**src/rtl/fetch_queue_pkg.sv**
```systemverilog
// Fetch-queue local definitions.
//   fq_op_e          : per-cycle queue operation, encoded as {enqueue, dequeue}
//   FQ_DEFAULT_WIDTH : default instruction width
//   FQ_DEFAULT_CNT_W : default width of the full-cycle performance counter
package fetch_queue_pkg;

    localparam int FQ_DEFAULT_WIDTH = 16;
    localparam int FQ_DEFAULT_CNT_W = 16;

    typedef enum logic [1:0] {
        FQ_OP_NONE = 2'b00,
        FQ_OP_DEQ  = 2'b01,
        FQ_OP_ENQ  = 2'b10,
        FQ_OP_BOTH = 2'b11
    } fq_op_e;

endpackage : fetch_queue_pkg

```
**src/rtl/lc3b_types.sv**
```systemverilog
// Shared LC-3b type definitions.
//   lc3b_word        : 16-bit machine word (PC values, instructions)
//   FQ_DEFAULT_DEPTH : default entry count of the fetch queue
package lc3b_types;

    typedef logic [15:0] lc3b_word;

    localparam int FQ_DEFAULT_DEPTH = 4;

endpackage : lc3b_types

```
**src/rtl/fetch_queue_if.sv**
```systemverilog
// Fetch queue handshake bundle.
//   enq_* : fetch side pushes instruction + PC+2, queue answers enq_ready
//   deq_* : queue presents head entry, decode answers deq_ready
// Modports: master = fetch/decode environment, slave = the queue.
interface fetch_queue_if
    import lc3b_types::*;
#(
    parameter int WIDTH = 16
);
    logic             enq_valid;
    logic [WIDTH-1:0] enq_instr;
    lc3b_word         enq_pc_plus2;
    logic             enq_ready;
    logic             deq_valid;
    logic [WIDTH-1:0] deq_instr;
    lc3b_word         deq_pc_plus2;
    logic             deq_ready;

    modport master (
        output enq_valid, enq_instr, enq_pc_plus2, deq_ready,
        input  enq_ready, deq_valid, deq_instr, deq_pc_plus2
    );

    modport slave (
        input  enq_valid, enq_instr, enq_pc_plus2, deq_ready,
        output enq_ready, deq_valid, deq_instr, deq_pc_plus2
    );
endinterface : fetch_queue_if

```
**src/rtl/sat_counter.sv**
```systemverilog
// Saturating up-counter for performance events.
//   clk       : clock
//   reset_sig : synchronous active-low reset (value -> 0)
//   inc       : count one event this cycle
//   clear     : synchronous clear, wins over inc
//   value     : current count, sticks at all-ones
module sat_counter #(
    parameter int W = 16
) (
    input  logic         clk,
    input  logic         reset_sig,
    input  logic         inc,
    input  logic         clear,
    output logic [W-1:0] value
);
    logic [W-1:0] value_r;

    // Counter register: reset, clear, saturating increment.
    always_ff @(posedge clk) begin
        if (!reset_sig) begin
            value_r <= {W{1'b0}};
        end else if (clear) begin
            value_r <= {W{1'b0}};
        end else if (inc && (value_r != {W{1'b1}})) begin
            value_r <= value_r + W'(1);
        end else begin
            value_r <= value_r;
        end
    end

    assign value = value_r;
endmodule : sat_counter

```
**src/rtl/fetch_queue.sv**
```systemverilog
// Instruction fetch queue between IF and ID.
//   clk         : clock
//   reset_sig   : synchronous active-low reset, overrides everything
//   flush       : squash all queued entries (wins over enq/deq)
//   bus         : enq/deq handshake (fetch_queue_if.slave)
//   count       : current occupancy
//   full_cycles : saturating count of cycles spent full (survives flush)
// DEPTH must be a power of two >= 2 so the pointers wrap naturally.
module fetch_queue
    import lc3b_types::*;
    import fetch_queue_pkg::*;
#(
    parameter int DEPTH = FQ_DEFAULT_DEPTH,
    parameter int WIDTH = FQ_DEFAULT_WIDTH,
    parameter int CNT_W = FQ_DEFAULT_CNT_W
) (
    input  logic                     clk,
    input  logic                     reset_sig,
    input  logic                     flush,
    fetch_queue_if.slave             bus,
    output logic [$clog2(DEPTH):0]   count,
    output logic [CNT_W-1:0]         full_cycles
);
    localparam int                  PTR_W      = $clog2(DEPTH);
    localparam int                  CNT_BITS   = PTR_W + 1;
    localparam logic [CNT_BITS-1:0] FULL_COUNT = CNT_BITS'(DEPTH);

    logic [WIDTH-1:0]    instr_mem_r [DEPTH];
    lc3b_word            pc_mem_r    [DEPTH];

    logic [PTR_W-1:0]    wr_ptr_r;
    logic [PTR_W-1:0]    rd_ptr_r;
    logic [CNT_BITS-1:0] count_r;
    logic                enq_ready_r;
    logic                deq_valid_r;

    logic [PTR_W-1:0]    wr_ptr_next_s;
    logic [PTR_W-1:0]    rd_ptr_next_s;
    logic [CNT_BITS-1:0] count_next_s;
    logic                enq_fire_s;
    logic                deq_fire_s;
    logic                full_s;
    fq_op_e              op_s;

    // enq_ready is registered as (count != DEPTH), so a full queue never
    // accepts even when the head is being consumed in the same cycle.
    assign enq_fire_s = bus.enq_valid & enq_ready_r & ~flush;
    assign deq_fire_s = deq_valid_r & bus.deq_ready & ~flush;
    assign op_s       = fq_op_e'({enq_fire_s, deq_fire_s});
    assign full_s     = (count_r == FULL_COUNT);

    // Next pointer/occupancy; flush empties the queue and drops enq/deq.
    always_comb begin
        wr_ptr_next_s = wr_ptr_r;
        rd_ptr_next_s = rd_ptr_r;
        count_next_s  = count_r;
        if (flush) begin
            wr_ptr_next_s = {PTR_W{1'b0}};
            rd_ptr_next_s = {PTR_W{1'b0}};
            count_next_s  = {CNT_BITS{1'b0}};
        end else begin
            case (op_s)
                FQ_OP_ENQ: begin
                    wr_ptr_next_s = wr_ptr_r + PTR_W'(1);
                    count_next_s  = count_r + CNT_BITS'(1);
                end
                FQ_OP_DEQ: begin
                    rd_ptr_next_s = rd_ptr_r + PTR_W'(1);
                    count_next_s  = count_r - CNT_BITS'(1);
                end
                FQ_OP_BOTH: begin
                    wr_ptr_next_s = wr_ptr_r + PTR_W'(1);
                    rd_ptr_next_s = rd_ptr_r + PTR_W'(1);
                end
                FQ_OP_NONE: begin
                    count_next_s  = count_r;
                end
                default: begin
                    count_next_s  = count_r;
                end
            endcase
        end
    end

    // Control state; status flags are registered from the next occupancy.
    always_ff @(posedge clk) begin
        if (!reset_sig) begin
            wr_ptr_r    <= {PTR_W{1'b0}};
            rd_ptr_r    <= {PTR_W{1'b0}};
            count_r     <= {CNT_BITS{1'b0}};
            enq_ready_r <= 1'b1;
            deq_valid_r <= 1'b0;
        end else begin
            wr_ptr_r    <= wr_ptr_next_s;
            rd_ptr_r    <= rd_ptr_next_s;
            count_r     <= count_next_s;
            enq_ready_r <= (count_next_s != FULL_COUNT);
            deq_valid_r <= (count_next_s != {CNT_BITS{1'b0}});
        end
    end

    // Entry storage; contents are don't-care after reset, so no reset here.
    always_ff @(posedge clk) begin
        if (enq_fire_s) begin
            instr_mem_r[wr_ptr_r] <= bus.enq_instr;
            pc_mem_r[wr_ptr_r]    <= bus.enq_pc_plus2;
        end
    end

    sat_counter #(
        .W (CNT_W)
    ) u_full_cnt (
        .clk       (clk),
        .reset_sig (reset_sig),
        .inc       (full_s),
        .clear     (1'b0),
        .value     (full_cycles)
    );

    // Head comes straight from storage: no enq->deq bypass.
    assign bus.enq_ready    = enq_ready_r;
    assign bus.deq_valid    = deq_valid_r;
    assign bus.deq_instr    = instr_mem_r[rd_ptr_r];
    assign bus.deq_pc_plus2 = pc_mem_r[rd_ptr_r];
    assign count            = count_r;
endmodule : fetch_queue
```
**src/flat_wrapper.sv**
```systemverilog
// flat-port wrapper written by rule: the top's interface ports become plain ports
module fetch_queue_flat import lc3b_types::*; import fetch_queue_pkg::*;
#(
    parameter int DEPTH = FQ_DEFAULT_DEPTH,
    parameter int WIDTH = FQ_DEFAULT_WIDTH,
    parameter int CNT_W = FQ_DEFAULT_CNT_W
)
  (clk, reset_sig, flush, count, full_cycles, bus_enq_valid, bus_enq_instr, bus_enq_pc_plus2, bus_deq_ready, bus_enq_ready, bus_deq_valid, bus_deq_instr, bus_deq_pc_plus2);
  fetch_queue_if #(.WIDTH(WIDTH)) bus_i ();
  input  logic clk;
  input  logic reset_sig;
  input  logic flush;
  output logic [$clog2(DEPTH):0] count;
  output logic [CNT_W-1:0] full_cycles;
  input wire logic [$bits(bus_i.enq_valid)-1:0] bus_enq_valid;
  input wire logic [$bits(bus_i.enq_instr)-1:0] bus_enq_instr;
  input wire logic [$bits(bus_i.enq_pc_plus2)-1:0] bus_enq_pc_plus2;
  input wire logic [$bits(bus_i.deq_ready)-1:0] bus_deq_ready;
  output wire logic [$bits(bus_i.enq_ready)-1:0] bus_enq_ready;
  output wire logic [$bits(bus_i.deq_valid)-1:0] bus_deq_valid;
  output wire logic [$bits(bus_i.deq_instr)-1:0] bus_deq_instr;
  output wire logic [$bits(bus_i.deq_pc_plus2)-1:0] bus_deq_pc_plus2;
  assign bus_i.enq_valid = bus_enq_valid;
  assign bus_i.enq_instr = bus_enq_instr;
  assign bus_i.enq_pc_plus2 = bus_enq_pc_plus2;
  assign bus_i.deq_ready = bus_deq_ready;
  assign bus_enq_ready = bus_i.enq_ready;
  assign bus_deq_valid = bus_i.deq_valid;
  assign bus_deq_instr = bus_i.deq_instr;
  assign bus_deq_pc_plus2 = bus_i.deq_pc_plus2;
  fetch_queue #(.DEPTH(DEPTH), .WIDTH(WIDTH), .CNT_W(CNT_W)) u_core (.clk(clk), .reset_sig(reset_sig), .flush(flush), .bus(bus_i), .count(count), .full_cycles(full_cycles));
endmodule
```
**config.mk**
```make
export PLATFORM = ihp-sg13g2
export DESIGN_NAME = fetch_queue_flat
export DESIGN_NICKNAME = d
export VERILOG_FILES = /design/src/rtl/fetch_queue_pkg.sv /design/src/rtl/lc3b_types.sv /design/src/rtl/fetch_queue_if.sv /design/src/rtl/sat_counter.sv /design/src/rtl/fetch_queue.sv /design/src/flat_wrapper.sv
export SDC_FILE = /design/constraint.sdc
export NUM_CORES = 1
export LEC_CHECK = 0
export ABC_AREA = 1
export BUFFER_PORTS_ARGS = -buffer_cell sg13g2_buf_2
export CORE_MARGIN = 22
export CORE_UTILIZATION = 37
export CTS_CLUSTER_SIZE = 6
export DETAILED_ROUTE_END_ITERATION = 10
export PLACE_DENSITY = 0.55
export SYNTH_ARGS = -nofsm -noshare
export SYNTH_HDL_FRONTEND = slang
export SYNTH_SLANG_ARGS = --single-unit
```
**constraint.sdc**
```tcl
create_clock -name clk -period 1.55 [get_ports clk]
set_input_delay 0.155 -clock clk [delete_from_list [all_inputs] [get_ports clk]]
set_output_delay 0.155 -clock clk [all_outputs]
set_load 0.02 [all_outputs]
```
==> reports/qor.yml, run 1 <==
timing:
  fin_skew_ns: 0.00524
  post-route-period-util: 0.992
  drv_fanout: 1
  clock.fmax_mhz: 650
  rsz0062_at_grt: "yes"
  relSlewSlack: 0.926
  slew_viol_final: 0
  max_slew.worst_pin.slew_ns: 0.185
  hold_viol: 0
  setup_violations: 0
  min_period_ns: 1.54
yosys:
  postSynthRegisterBits: 155
  synth_ff_type: "dfrbpq_1"
  synth.distinct_cells: 26
  ys_seq_area_frac: 0.583
  syn_inst: 809
  syn_area_per_cell_um2: 16.1
  syn_area_um2: 13000
  yosys_warnings: 1
die:
  core_area_um2: 34700
  initial_utilization: 0.376
  pin_count: 90
  taps: 0
  die-area_um2: 53600
  row_count: 49
  fp.dieH_um: 232
  die_x_um: 232
drt:
  drtIter0Drc: 177
  dr.pass1.iters: 6
  antenna_left: 0
  via_per_inst: 5.14
  wl_per_cell_um: 21.4
  drc: 0
  routed_wl_mm: 25.0
  vias: 6008
layout:
  layout_common_cells: "nand2_1 (219), tiehi (155), dfrbpq_1 (150), o21ai_1 (135), buf_2 (119)"
  final_cells: 1168
  final_area_um2: 17100
  fill_cells: 2082
  antenna_cells: 0
  drive_above_1_share: 0.181
  final_common_cell: "nand2_1"
  areaGrowthSynthToFinish_pct: 31.7
  final_nets: 1200
placed_design:
  port_buffers: 89
  gp_congestion: 0.510
  dp_hpwl_mm: 18.8
  placed_area_um2: 15400
  place_inst: 1100
grt:
  antenna_found_initial: 0
  metal2_usage: 0.150
  grt_pass1_wl_mm: 39.5
  grt_max_degree: 17
  first_global_vias: 6354
  metal4_usage: 0
  grt_usage: 0.0626
  grt-busiest-layer: "Metal2"
  gr-total-overflow: 0
  gr-usage-metal3: 0.105
hold_path:
  hold_path_class: "input pin to flip-flop"
clock_network:
  cts.reportedPaths.clkPinSlew_ns: 0.03
  numCtsBuffers: 49
  root_buffer: "buf_8"
  tritoncts: "built"
  cts_sinks: 155
  cts_max_level: 5
  clk_latency_ns: 0.37
  clock_path_buffers: 3
run:
  drv_cap: 0
run_status:
  status: "finished with violations"
  violations: "max-fanout violations"
setup_path:
  cp.arrival_ns: 1.79
  worst-setup-path-type: "flip-flop to flip-flop"
  worst_setup_path_end_kind: "flip-flop"
  cp.required_ns: 1.80
  cp_max_fo: 8
  start_kind: "flip-flop"
power:
  powerDensity_nw_per_um2: 646
  ir_drop_v: 0.00904
  p_leak_uw: 1.18
==> per-stage QoR <==
step | util | setup slack [ns] | setup TNS (ns) | hold WS, ns | power [uW]
finish | 0.494 | 0.0124 | 0 | 0.0286 | 11100
global route | 0.494 | -0.149 | -1.69 | 0.00267 | 11400
CTS | 0.491 | 0.0160 | 0 | 0.000123 | 11200
detailed placement | 0.443 | 0.00612 | 0 | 0.281 | 6670
global placement | 0.443 | 0.0423 | 0 | 0.277 | 6660
floorplan | - | -0.148 | -2.03 | 0.247 | 6410
==> registers in the layout (all words and copies together), names as in the netlist, named ones only <==
register / count
u_core.wr_ptr_r: 2
u_core.instr_mem_r: 64
u_core.rd_ptr_r: 2
u_core.count: 3
u_core.bus.deq_valid: 1
u_core.pc_mem_r: 64
u_core.bus.enq_ready: 1
u_core.u_full_cnt.value: 16
==> cell usage after synthesis, types with 3 or more instances <==
library cell,count,area [um^2]
nor2_2,9,98.0
a22oi_1,33,358
dfrbpq_1,155,7590
nor3_1,5,45.4
inv_1,52,283
nand3_1,16,145
xnor2_1,12,174
nand2b_1,4,36.3
buf_1,49,356
o21ai_1,135,1220
nand2_1,222,1610
nor2_1,24,174
nor2b_1,4,36.3
nor3_2,3,49.0
a21oi_1,72,653
==> critical path, cell delays in order, from the launching register on <==
cell	delay, ns
dfrbpq_2	0.18
nand2_2	0.06
nor3_2	0.11
nand4_1	0.16
nor3_2	0.14
nand4_1	0.16
nor3_2	0.11
nand3_1	0.14
buf_2	0.12
buf_8	0.08
nand3_1	0.04
nand2_1	0.07
nor2_2	0.05
==> path summary, 6_finish.rpt <==
kind              slack, ns                       start  depth (start not counted)                    endpoint
hold / removal         0.03                       flush                          4             u_core.count[2]
setup reg to reg       0.01  u_core.u_full_cnt.value[0]                         12  u_core.u_full_cnt.value[4]
hold reg to reg        0.29       u_core.pc_mem_r[0][5]                          2       u_core.pc_mem_r[0][5]
setup / recovery       0.01  u_core.u_full_cnt.value[0]                         12  u_core.u_full_cnt.value[4]
==> metal layers <==
layer,vias to the layer above,wire length [um],share of wire
Metal1,3360,-,-
Metal2,2632,13700,0.55
Metal3,16,11200,0.45
Metal4,0,77,0.0031
Metal5,-,0,0
==> logic make-up after synthesis <==
logic type             Yosys count  synth area share
AND/OR/NAND/NOR                293             0.174
AO/OA/AOI/OAI                  240             0.172
flip-flops                     155             0.583
buffers and inverters          107            0.0564
XOR/XNOR                        13            0.0145
other                            1          0.000557
==> what timing repair did <==
| item | CTS | global route |
|---|---|---|
| hold buffers | 2 | 1 |
| endpoints found under the setup margin | 28 | 41 |
| endpoints found under the hold margin | 4 | 1 |
| resized for setup | 11 | 24 |
| gates cloned | 0 | 0 |
| pin swaps | 1 | 10 |
| setup buffers | 8 | 3 |
==> final cells by class <==
| type | instances | area, um^2 | share of cell area |
|---|---|---|---|
| clock buffer | 51 | 1520 | 0.0886 |
| clock inverter | 5 | 27.2 | 0.00159 |
| inverter | 54 | 312 | 0.0182 |
| multi-input combinational | 546 | 4710 | 0.275 |
| sequential | 155 | 7600 | 0.443 |
| tie | 155 | 1120 | 0.0656 |
| timing repair buffer | 202 | 1850 | 0.108 |
==> power by group <==
| group | total, uW | internal [uW] | switching (uW) |
|---|---|---|---|
| logic | 638 | 254 | 385 |
| registers | 5990 | 5870 | 118 |
| clock network | 4440 | 3080 | 1360 |
No activity file was read; power rests on OpenSTA's default activity.
==> run 2: changes to the inputs <==
--- a/config.mk
+++ b/config.mk
@@ -5,7 +5,6 @@
 export SDC_FILE = /design/constraint.sdc
 export NUM_CORES = 1
 export LEC_CHECK = 0
-export ABC_AREA = 1
 export BUFFER_PORTS_ARGS = -buffer_cell sg13g2_buf_2
 export CORE_MARGIN = 22
 export CORE_UTILIZATION = 37
==> run 2 against run 1 <==
The flow still finishes with violations (max-fanout violations). Clock skew is 0.0010 ns lower. Global-route usage decreased by 0.28 points. Die area shrank 1.6%. Synthesized cell count is 42% lower. Clock power is essentially flat. Sequential cell count unchanged. Critical path depth down 9. Wire length is 8.5% lower. Sequential power up 4.2%. Combinational power grew 40%. Worst hold slack got worse by 0.012 ns. Critical path type is now flip-flop to output pin. Largest power group unchanged. Highest routed layer unchanged.
==> reports/qor.yml, run 2 <==
layout:
  register_area_um2: 7600
  fill_cells: 1832
  final_common_cell: "tiehi"
  antenna_cells: 0
  multiInputGateArea_um2: 4740
  areaGrowthSynthToFinish_pct: 31.4
  drive_above_1_share: 0.204
  final_nets: 846
  layout_common_cells: "tiehi (155), dfrbpq_1 (153), mux2_1 (128), buf_2 (100), buf_8 (35)"
drt:
  antenna_left: 0
  wl_per_cell_um: 28.1
  wl_metal4_um: 158
  drtIter0Drc: 143
  dr.pass1.iters: 4
  metal2Wirelength_mm: 12.1
  drc: 0
  via_per_inst: 5.49
  wl_metal3_mm: 10.6
  vias: 4460
  routed_wl_mm: 22.8
setup_path:
  worst-setup-path-type: "flip-flop to output pin"
  cp.required_ns: 1.39
  cp.arrival_ns: 1.29
  worst_setup_path_end_kind: "output pin"
  cp_max_fo: 8
  start_kind: "flip-flop"
yosys:
  syn_area_per_cell_um2: 27.1
  synth.most_common_cell: "dfrbpq_1"
  synth_top_area_share: 0.595
  syn_inst: 471
  yosys-top-cells-area: "dfrbpq_1 (60%), mux2_1 (18%), mux4_1 (9.6%)"
  postSynthRegisterBits: 155
  syn_area_um2: 12800
  yosys_warnings: 1
  ys_seq_area_frac: 0.595
  synth_ff_type: "dfrbpq_1"
  yosysTopAreaCell: "dfrbpq_1"
  synth_common_cells: "dfrbpq_1 (155), mux2_1 (128), mux4_1 (32)"
  synth.distinct_cells: 35
clock_network:
  cts_max_level: 5
  cts_setup_buffers: 0
  root_buffer: "buf_8"
  clk_latency_ns: 0.37
  numCtsBuffers: 49
  cts_sinks: 155
  clock_path_buffers: 3
  tritoncts: "built"
  cts.reportedPaths.clkPinSlew_ns: 0.03
timing:
  fin_skew_ns: 0.00424
  fin_hold_ws_ns: 0.0167
  post-route-period-util: 0.932
  max_slew.worst_pin.slew_ns: 0.274
  slew_viol_final: 0
  hold_viol: 0
  drv_fanout: 1
  clock.fmax_mhz: 692
  tns_ns: 0
  relSlewSlack: 0.891
  min_period_ns: 1.44
  setup_violations: 0
  rsz0062_at_grt: "no"
power:
  seq_power_share: 0.540
  p_leak_uw: 1.17
  powerDensity_nw_per_um2: 689
  p_sw_uw: 1890
  clkPwrFrac: 0.383
  swShare: 0.163
  ir_drop_v: 0.00697
  intPower_uw: 9660
  power_frac_comb: 0.077
run_status:
  status: "finished with violations"
  violations: "max-fanout violations"
placed_design:
  gp_congestion: 0.500
  dp_hpwl_mm: 16.9
  port_buffers: 89
die:
  die-area_um2: 52800
  pin_count: 90
  core_area_um2: 33600
  taps: 0
  fp.dieH_um: 230
  initial_utilization: 0.380
  die_x_um: 230
  row_count: 48
grt:
  grt_max_degree: 17
  grt_usage: 0.0598
  antenna_found_initial: 0
  first_global_vias: 5138
  gr-total-overflow: 0
  grt_pass1_wl_mm: 35.8
run:
  drv_cap: 0
hold_path:
  hold_path_class: "input pin to flip-flop"
==> run 2: changes by cell type in the layout (fill, tap and decap cells not counted), sizes merged, moves of 32 or more <==
cell   delta
nand2   -214
a22oi    -32
buf      -68
mux2    +128
inv      -46
a21oi    -65
o21ai   -128
mux4     +32
==> run 2: power groups by stage <==
stage	registers (uW)	clock network (uW)	logic, uW
after global placement	6270	0	842
after floorplan	6210	0	599
after detailed placement	6290	0	850
after CTS	6240	4490	908
final	6240	4420	893
after global routing	6280	4680	980
==> run 2: routing by layer <==
metal,global-route usage,vias up,share of wire
Metal1,-,2408,-
Metal2,0.144,2008,0.53
Metal3,0.100,44,0.46
Metal4,0,0,0.0069
Metal5,0,-,0
==> run 2: repair_timing <==
| item | in CTS | in global routing |
|---|---|---|
| setup endpoints to repair | 28 | 5 |
| endpoints found under the hold margin | 105 | 1 |
| gates resized for setup | 3 | 1 |
| hold buffers | 31 | 1 |
==> run 2: path summary, 6_finish.rpt <==
path              cells after the start                           to                       start  slack, ns
setup reg to reg                      5  u_core.u_full_cnt.value[12]  u_core.u_full_cnt.value[0]       0.19
hold / removal                        2    u_core.instr_mem_r[1][12]           bus_enq_instr[12]       0.02
setup / recovery                      3            bus_deq_instr[12]                   flip-flop       0.11
hold reg to reg                       2   u_core.u_full_cnt.value[3]  u_core.u_full_cnt.value[3]       0.31
==> run 2: metrics by stage <==
step                       util  total power, uW  instances  setup WS, ns  cell area (um^2)
final                     0.499            11600        812         0.106             16800
after CTS                 0.498            11600        811        0.0552             16800
after detailed placement  0.437             7140        726         0.206             14700
after global placement    0.437             7110        726         0.224             14700
after floorplan               -             6810        625         0.322             13900
after global routing      0.499            11900        812        0.0118             16800
==> run 2: kinds of logic after synthesis <==
family / count (synthesis) / share of synthesized area
multiplexers: 160 / 0.278
flip-flops: 155 / 0.595
AND/OR/NAND/NOR: 84 / 0.0651
buffers and inverters: 40 / 0.0327
AO/OA/AOI/OAI: 19 / 0.0152
XOR/XNOR: 12 / 0.0137
other: 1 / 0.000569
==> run 2: final cells by class <==
cell class	count	area share
tie cells	155	0.0671
flip-flops and latches	155	0.453
repair buffers	165	0.103
multi-input cells	275	0.283
clock inverters	5	0.00162
clock buffers	49	0.0897
inverters	8	0.00260
==> run 2: worst max-delay path: stages (launching register included) <==
cell and delay (ns):
dfrbpq_2 0.28, buf_1 0.23, mux4_1 0.30, buf_2 0.11
==> run 3: changes to the inputs <==
--- a/config.mk
+++ b/config.mk
@@ -7,10 +7,10 @@
 export LEC_CHECK = 0
 export BUFFER_PORTS_ARGS = -buffer_cell sg13g2_buf_2
 export CORE_MARGIN = 22
-export CORE_UTILIZATION = 37
+export CORE_UTILIZATION = 52
 export CTS_CLUSTER_SIZE = 6
 export DETAILED_ROUTE_END_ITERATION = 10
-export PLACE_DENSITY = 0.55
+export PLACE_DENSITY = 0.75
 export SYNTH_ARGS = -nofsm -noshare
 export SYNTH_HDL_FRONTEND = slang
 export SYNTH_SLANG_ARGS = --single-unit
==> run 3 against run 2 <==
The flow still finishes with violations (max-fanout violations). Critical path depth unchanged. Clock skew decreased by 0.0014 ns. Sequential cell count did not move. Count of clock-buffer cells in the layout stayed put. Global-route usage rose by 1.7 points.
==> reports/qor.yml, run 3 (same netlist as run 2, synthesis figures left out) <==
run_status:
  status: "finished with violations"
  violations: "max-fanout violations"
power:
  p_leak_uw: 0.605
  p_sw_uw: 1880
  seq_power_share: 0.541
  intPower_uw: 9660
  p_total_uw: 11500
  powerDensity_nw_per_um2: 692
  clkPwrFrac: 0.382
  swShare: 0.163
  ir_drop_v: 0.0202
  power_frac_comb: 0.077
timing:
  relSlewSlack: 0.881
  fin_ws_ns: 0.122
  min_period_ns: 1.43
  slew_viol_final: 0
  rsz0062_at_grt: "no"
  setup_violations: 0
  clock.fmax_mhz: 700
  drv_fanout: 1
  hold_viol: 0
  tns_ns: 0
  post-route-period-util: 0.921
  max_slew.worst_pin.slew_ns: 0.299
  fin_skew_ns: 0.00283
layout:
  drive_above_1_share: 0.205
  fin_util: 0.688
  final_common_cell: "tiehi"
  antenna_cells: 0
  areaGrowthSynthToFinish_pct: 30.7
  layout_common_cells: "tiehi (155), dfrbpq_1 (154), mux2_1 (128), buf_2 (103), buf_8 (33)"
  final_nets: 840
setup_path:
  path_delay_family: "buffers and inverters"
  cp.arrival_ns: 1.27
  r2r_end: "u_core.instr_mem_r[3][2]"
  worst_setup_path_end_kind: "output pin"
  worst_path_max_delay_cell: "mux4_1"
  start_kind: "flip-flop"
  rr_worst_depth: 6
  critPathMaxStageDelay_ns: 0.31
  cp.required_ns: 1.39
  cp_max_fo: 7
  path_buf_inv: 2
  path_cells: "buf_1 > mux4_1 > buf_2"
  worst-setup-path-type: "flip-flop to output pin"
  rrSetupSlack_ns: 0.23
  rr_startpoint: "u_core.bus.enq_ready"
hold_path:
  worst_hold_path.num_cells: 2
  hold_path_class: "input pin to flip-flop"
  hold_path_end: "u_core.instr_mem_r[3][10]"
  hp-start: "bus_enq_instr[10]"
drt:
  routed_wl_mm: 22.4
  dr.pass1.iters: 4
  via_per_inst: 5.53
  wl_per_cell_um: 27.8
  antenna_left: 0
  vias: 4459
  drtIter0Drc: 154
  drc: 0
placed_design:
  dp_hpwl_mm: 16.1
  gp_congestion: 0.517
  port_buffers: 89
  dpl_worst_slack_ns: 0.228
die:
  core_area_um2: 24300
  initial_utilization: 0.526
  pin_count: 90
  die-area_um2: 40300
  taps: 0
  die_x_um: 201
  fp.dieH_um: 201
  row_count: 41
grt:
  grt_pass1_wl_mm: 35.1
  grt_max_degree: 17
  gr-total-overflow: 0
  grt_usage: 0.0770
  first_global_vias: 5103
  antenna_found_initial: 0
clock_network:
  cts_sinks: 155
  clock_path_buffers: 3
  cts_max_level: 5
  tritoncts: "built"
  cts_setup_buffers: 0
  numCtsBuffers: 49
  cts.reportedPaths.clkPinSlew_ns: 0.03
  root_buffer: "buf_8"
  clk_latency_ns: 0.37
run:
  drv_cap: 0
[run 3: stage by stage]
step,cell area (um^2),hold WS [ns],cells
2_1_floorplan,13900,0.284,625
3_3_place_gp,14600,0.284,721
3_5_place_dp,14600,0.305,721
4_1_cts,16700,0.000815,805
5_1_grt,16700,0.00136,806
6_report,16700,0.0161,806
[run 3: timing repair]
item | in CTS | in global routing
pin swaps | 0 | 0
endpoints found under the hold margin | 103 | 3
gates resized for setup | 3 | 2
endpoints found under the setup margin | 18 | 8
hold buffers | 30 | 1
[run 3: final cells by class]
class,instances,area (um^2)
tie cells,155,1120
multi-input cells,275,4740
flip-flops and latches,155,7600
clock inverters,5,27.2
repair buffers,159,1640
inverters,8,43.5
fillers,1051,7570
clock buffers,49,1500
[run 3: how the worst max path moves through the flow]
stage | start | endpoint | slack (ns) | depth (start not counted)
2_1_floorplan | u_core.u_full_cnt.value[1] | u_core.u_full_cnt.value[12] | 0.32 | 7
3_3_place_gp | bus_enq_valid | u_core.pc_mem_r[2][15] | 0.24 | 6
3_5_place_dp | bus_enq_valid | u_core.instr_mem_r[3][2] | 0.23 | 7
4_1_cts | flip-flop | bus_deq_pc_plus2[3] | 0.02 | 3
5_1_grt | flip-flop | bus_deq_instr[10] | 0.04 | 3
6_report | flip-flop | bus_deq_instr[10] | 0.12 | 3
[run 3: power by group through the flow]
| stage | combinational, uW | sequential [uW] | clock (uW) |
|---|---|---|---|
| 3_3_place_gp | 826 | 6270 | 0 |
| 5_1_grt | 971 | 6280 | 4650 |
| 4_1_cts | 900 | 6250 | 4460 |
| 2_1_floorplan | 599 | 6210 | 0 |
| 6_report | 893 | 6240 | 4400 |
| 3_5_place_dp | 842 | 6290 | 0 |
[run 3: layer usage]
| layer | routed length, um | share of wire | global-route usage |
|---|---|---|---|
| Metal2 | 12800 | 0.57 | 0.200 |
| Metal3 | 9290 | 0.41 | 0.116 |
| Metal4 | 377 | 0.017 | 0.00259 |
| Metal5 | 0 | 0 | 0 |
[run 3: worst reg2reg max path, stage by stage (launching register included)]
cell	delay [ns]
dfrbpq_1	0.19
and2_1	0.17
nand2_1	0.16
nor3_2	0.11
buf_1	0.17
buf_2	0.20
mux2_1	0.20
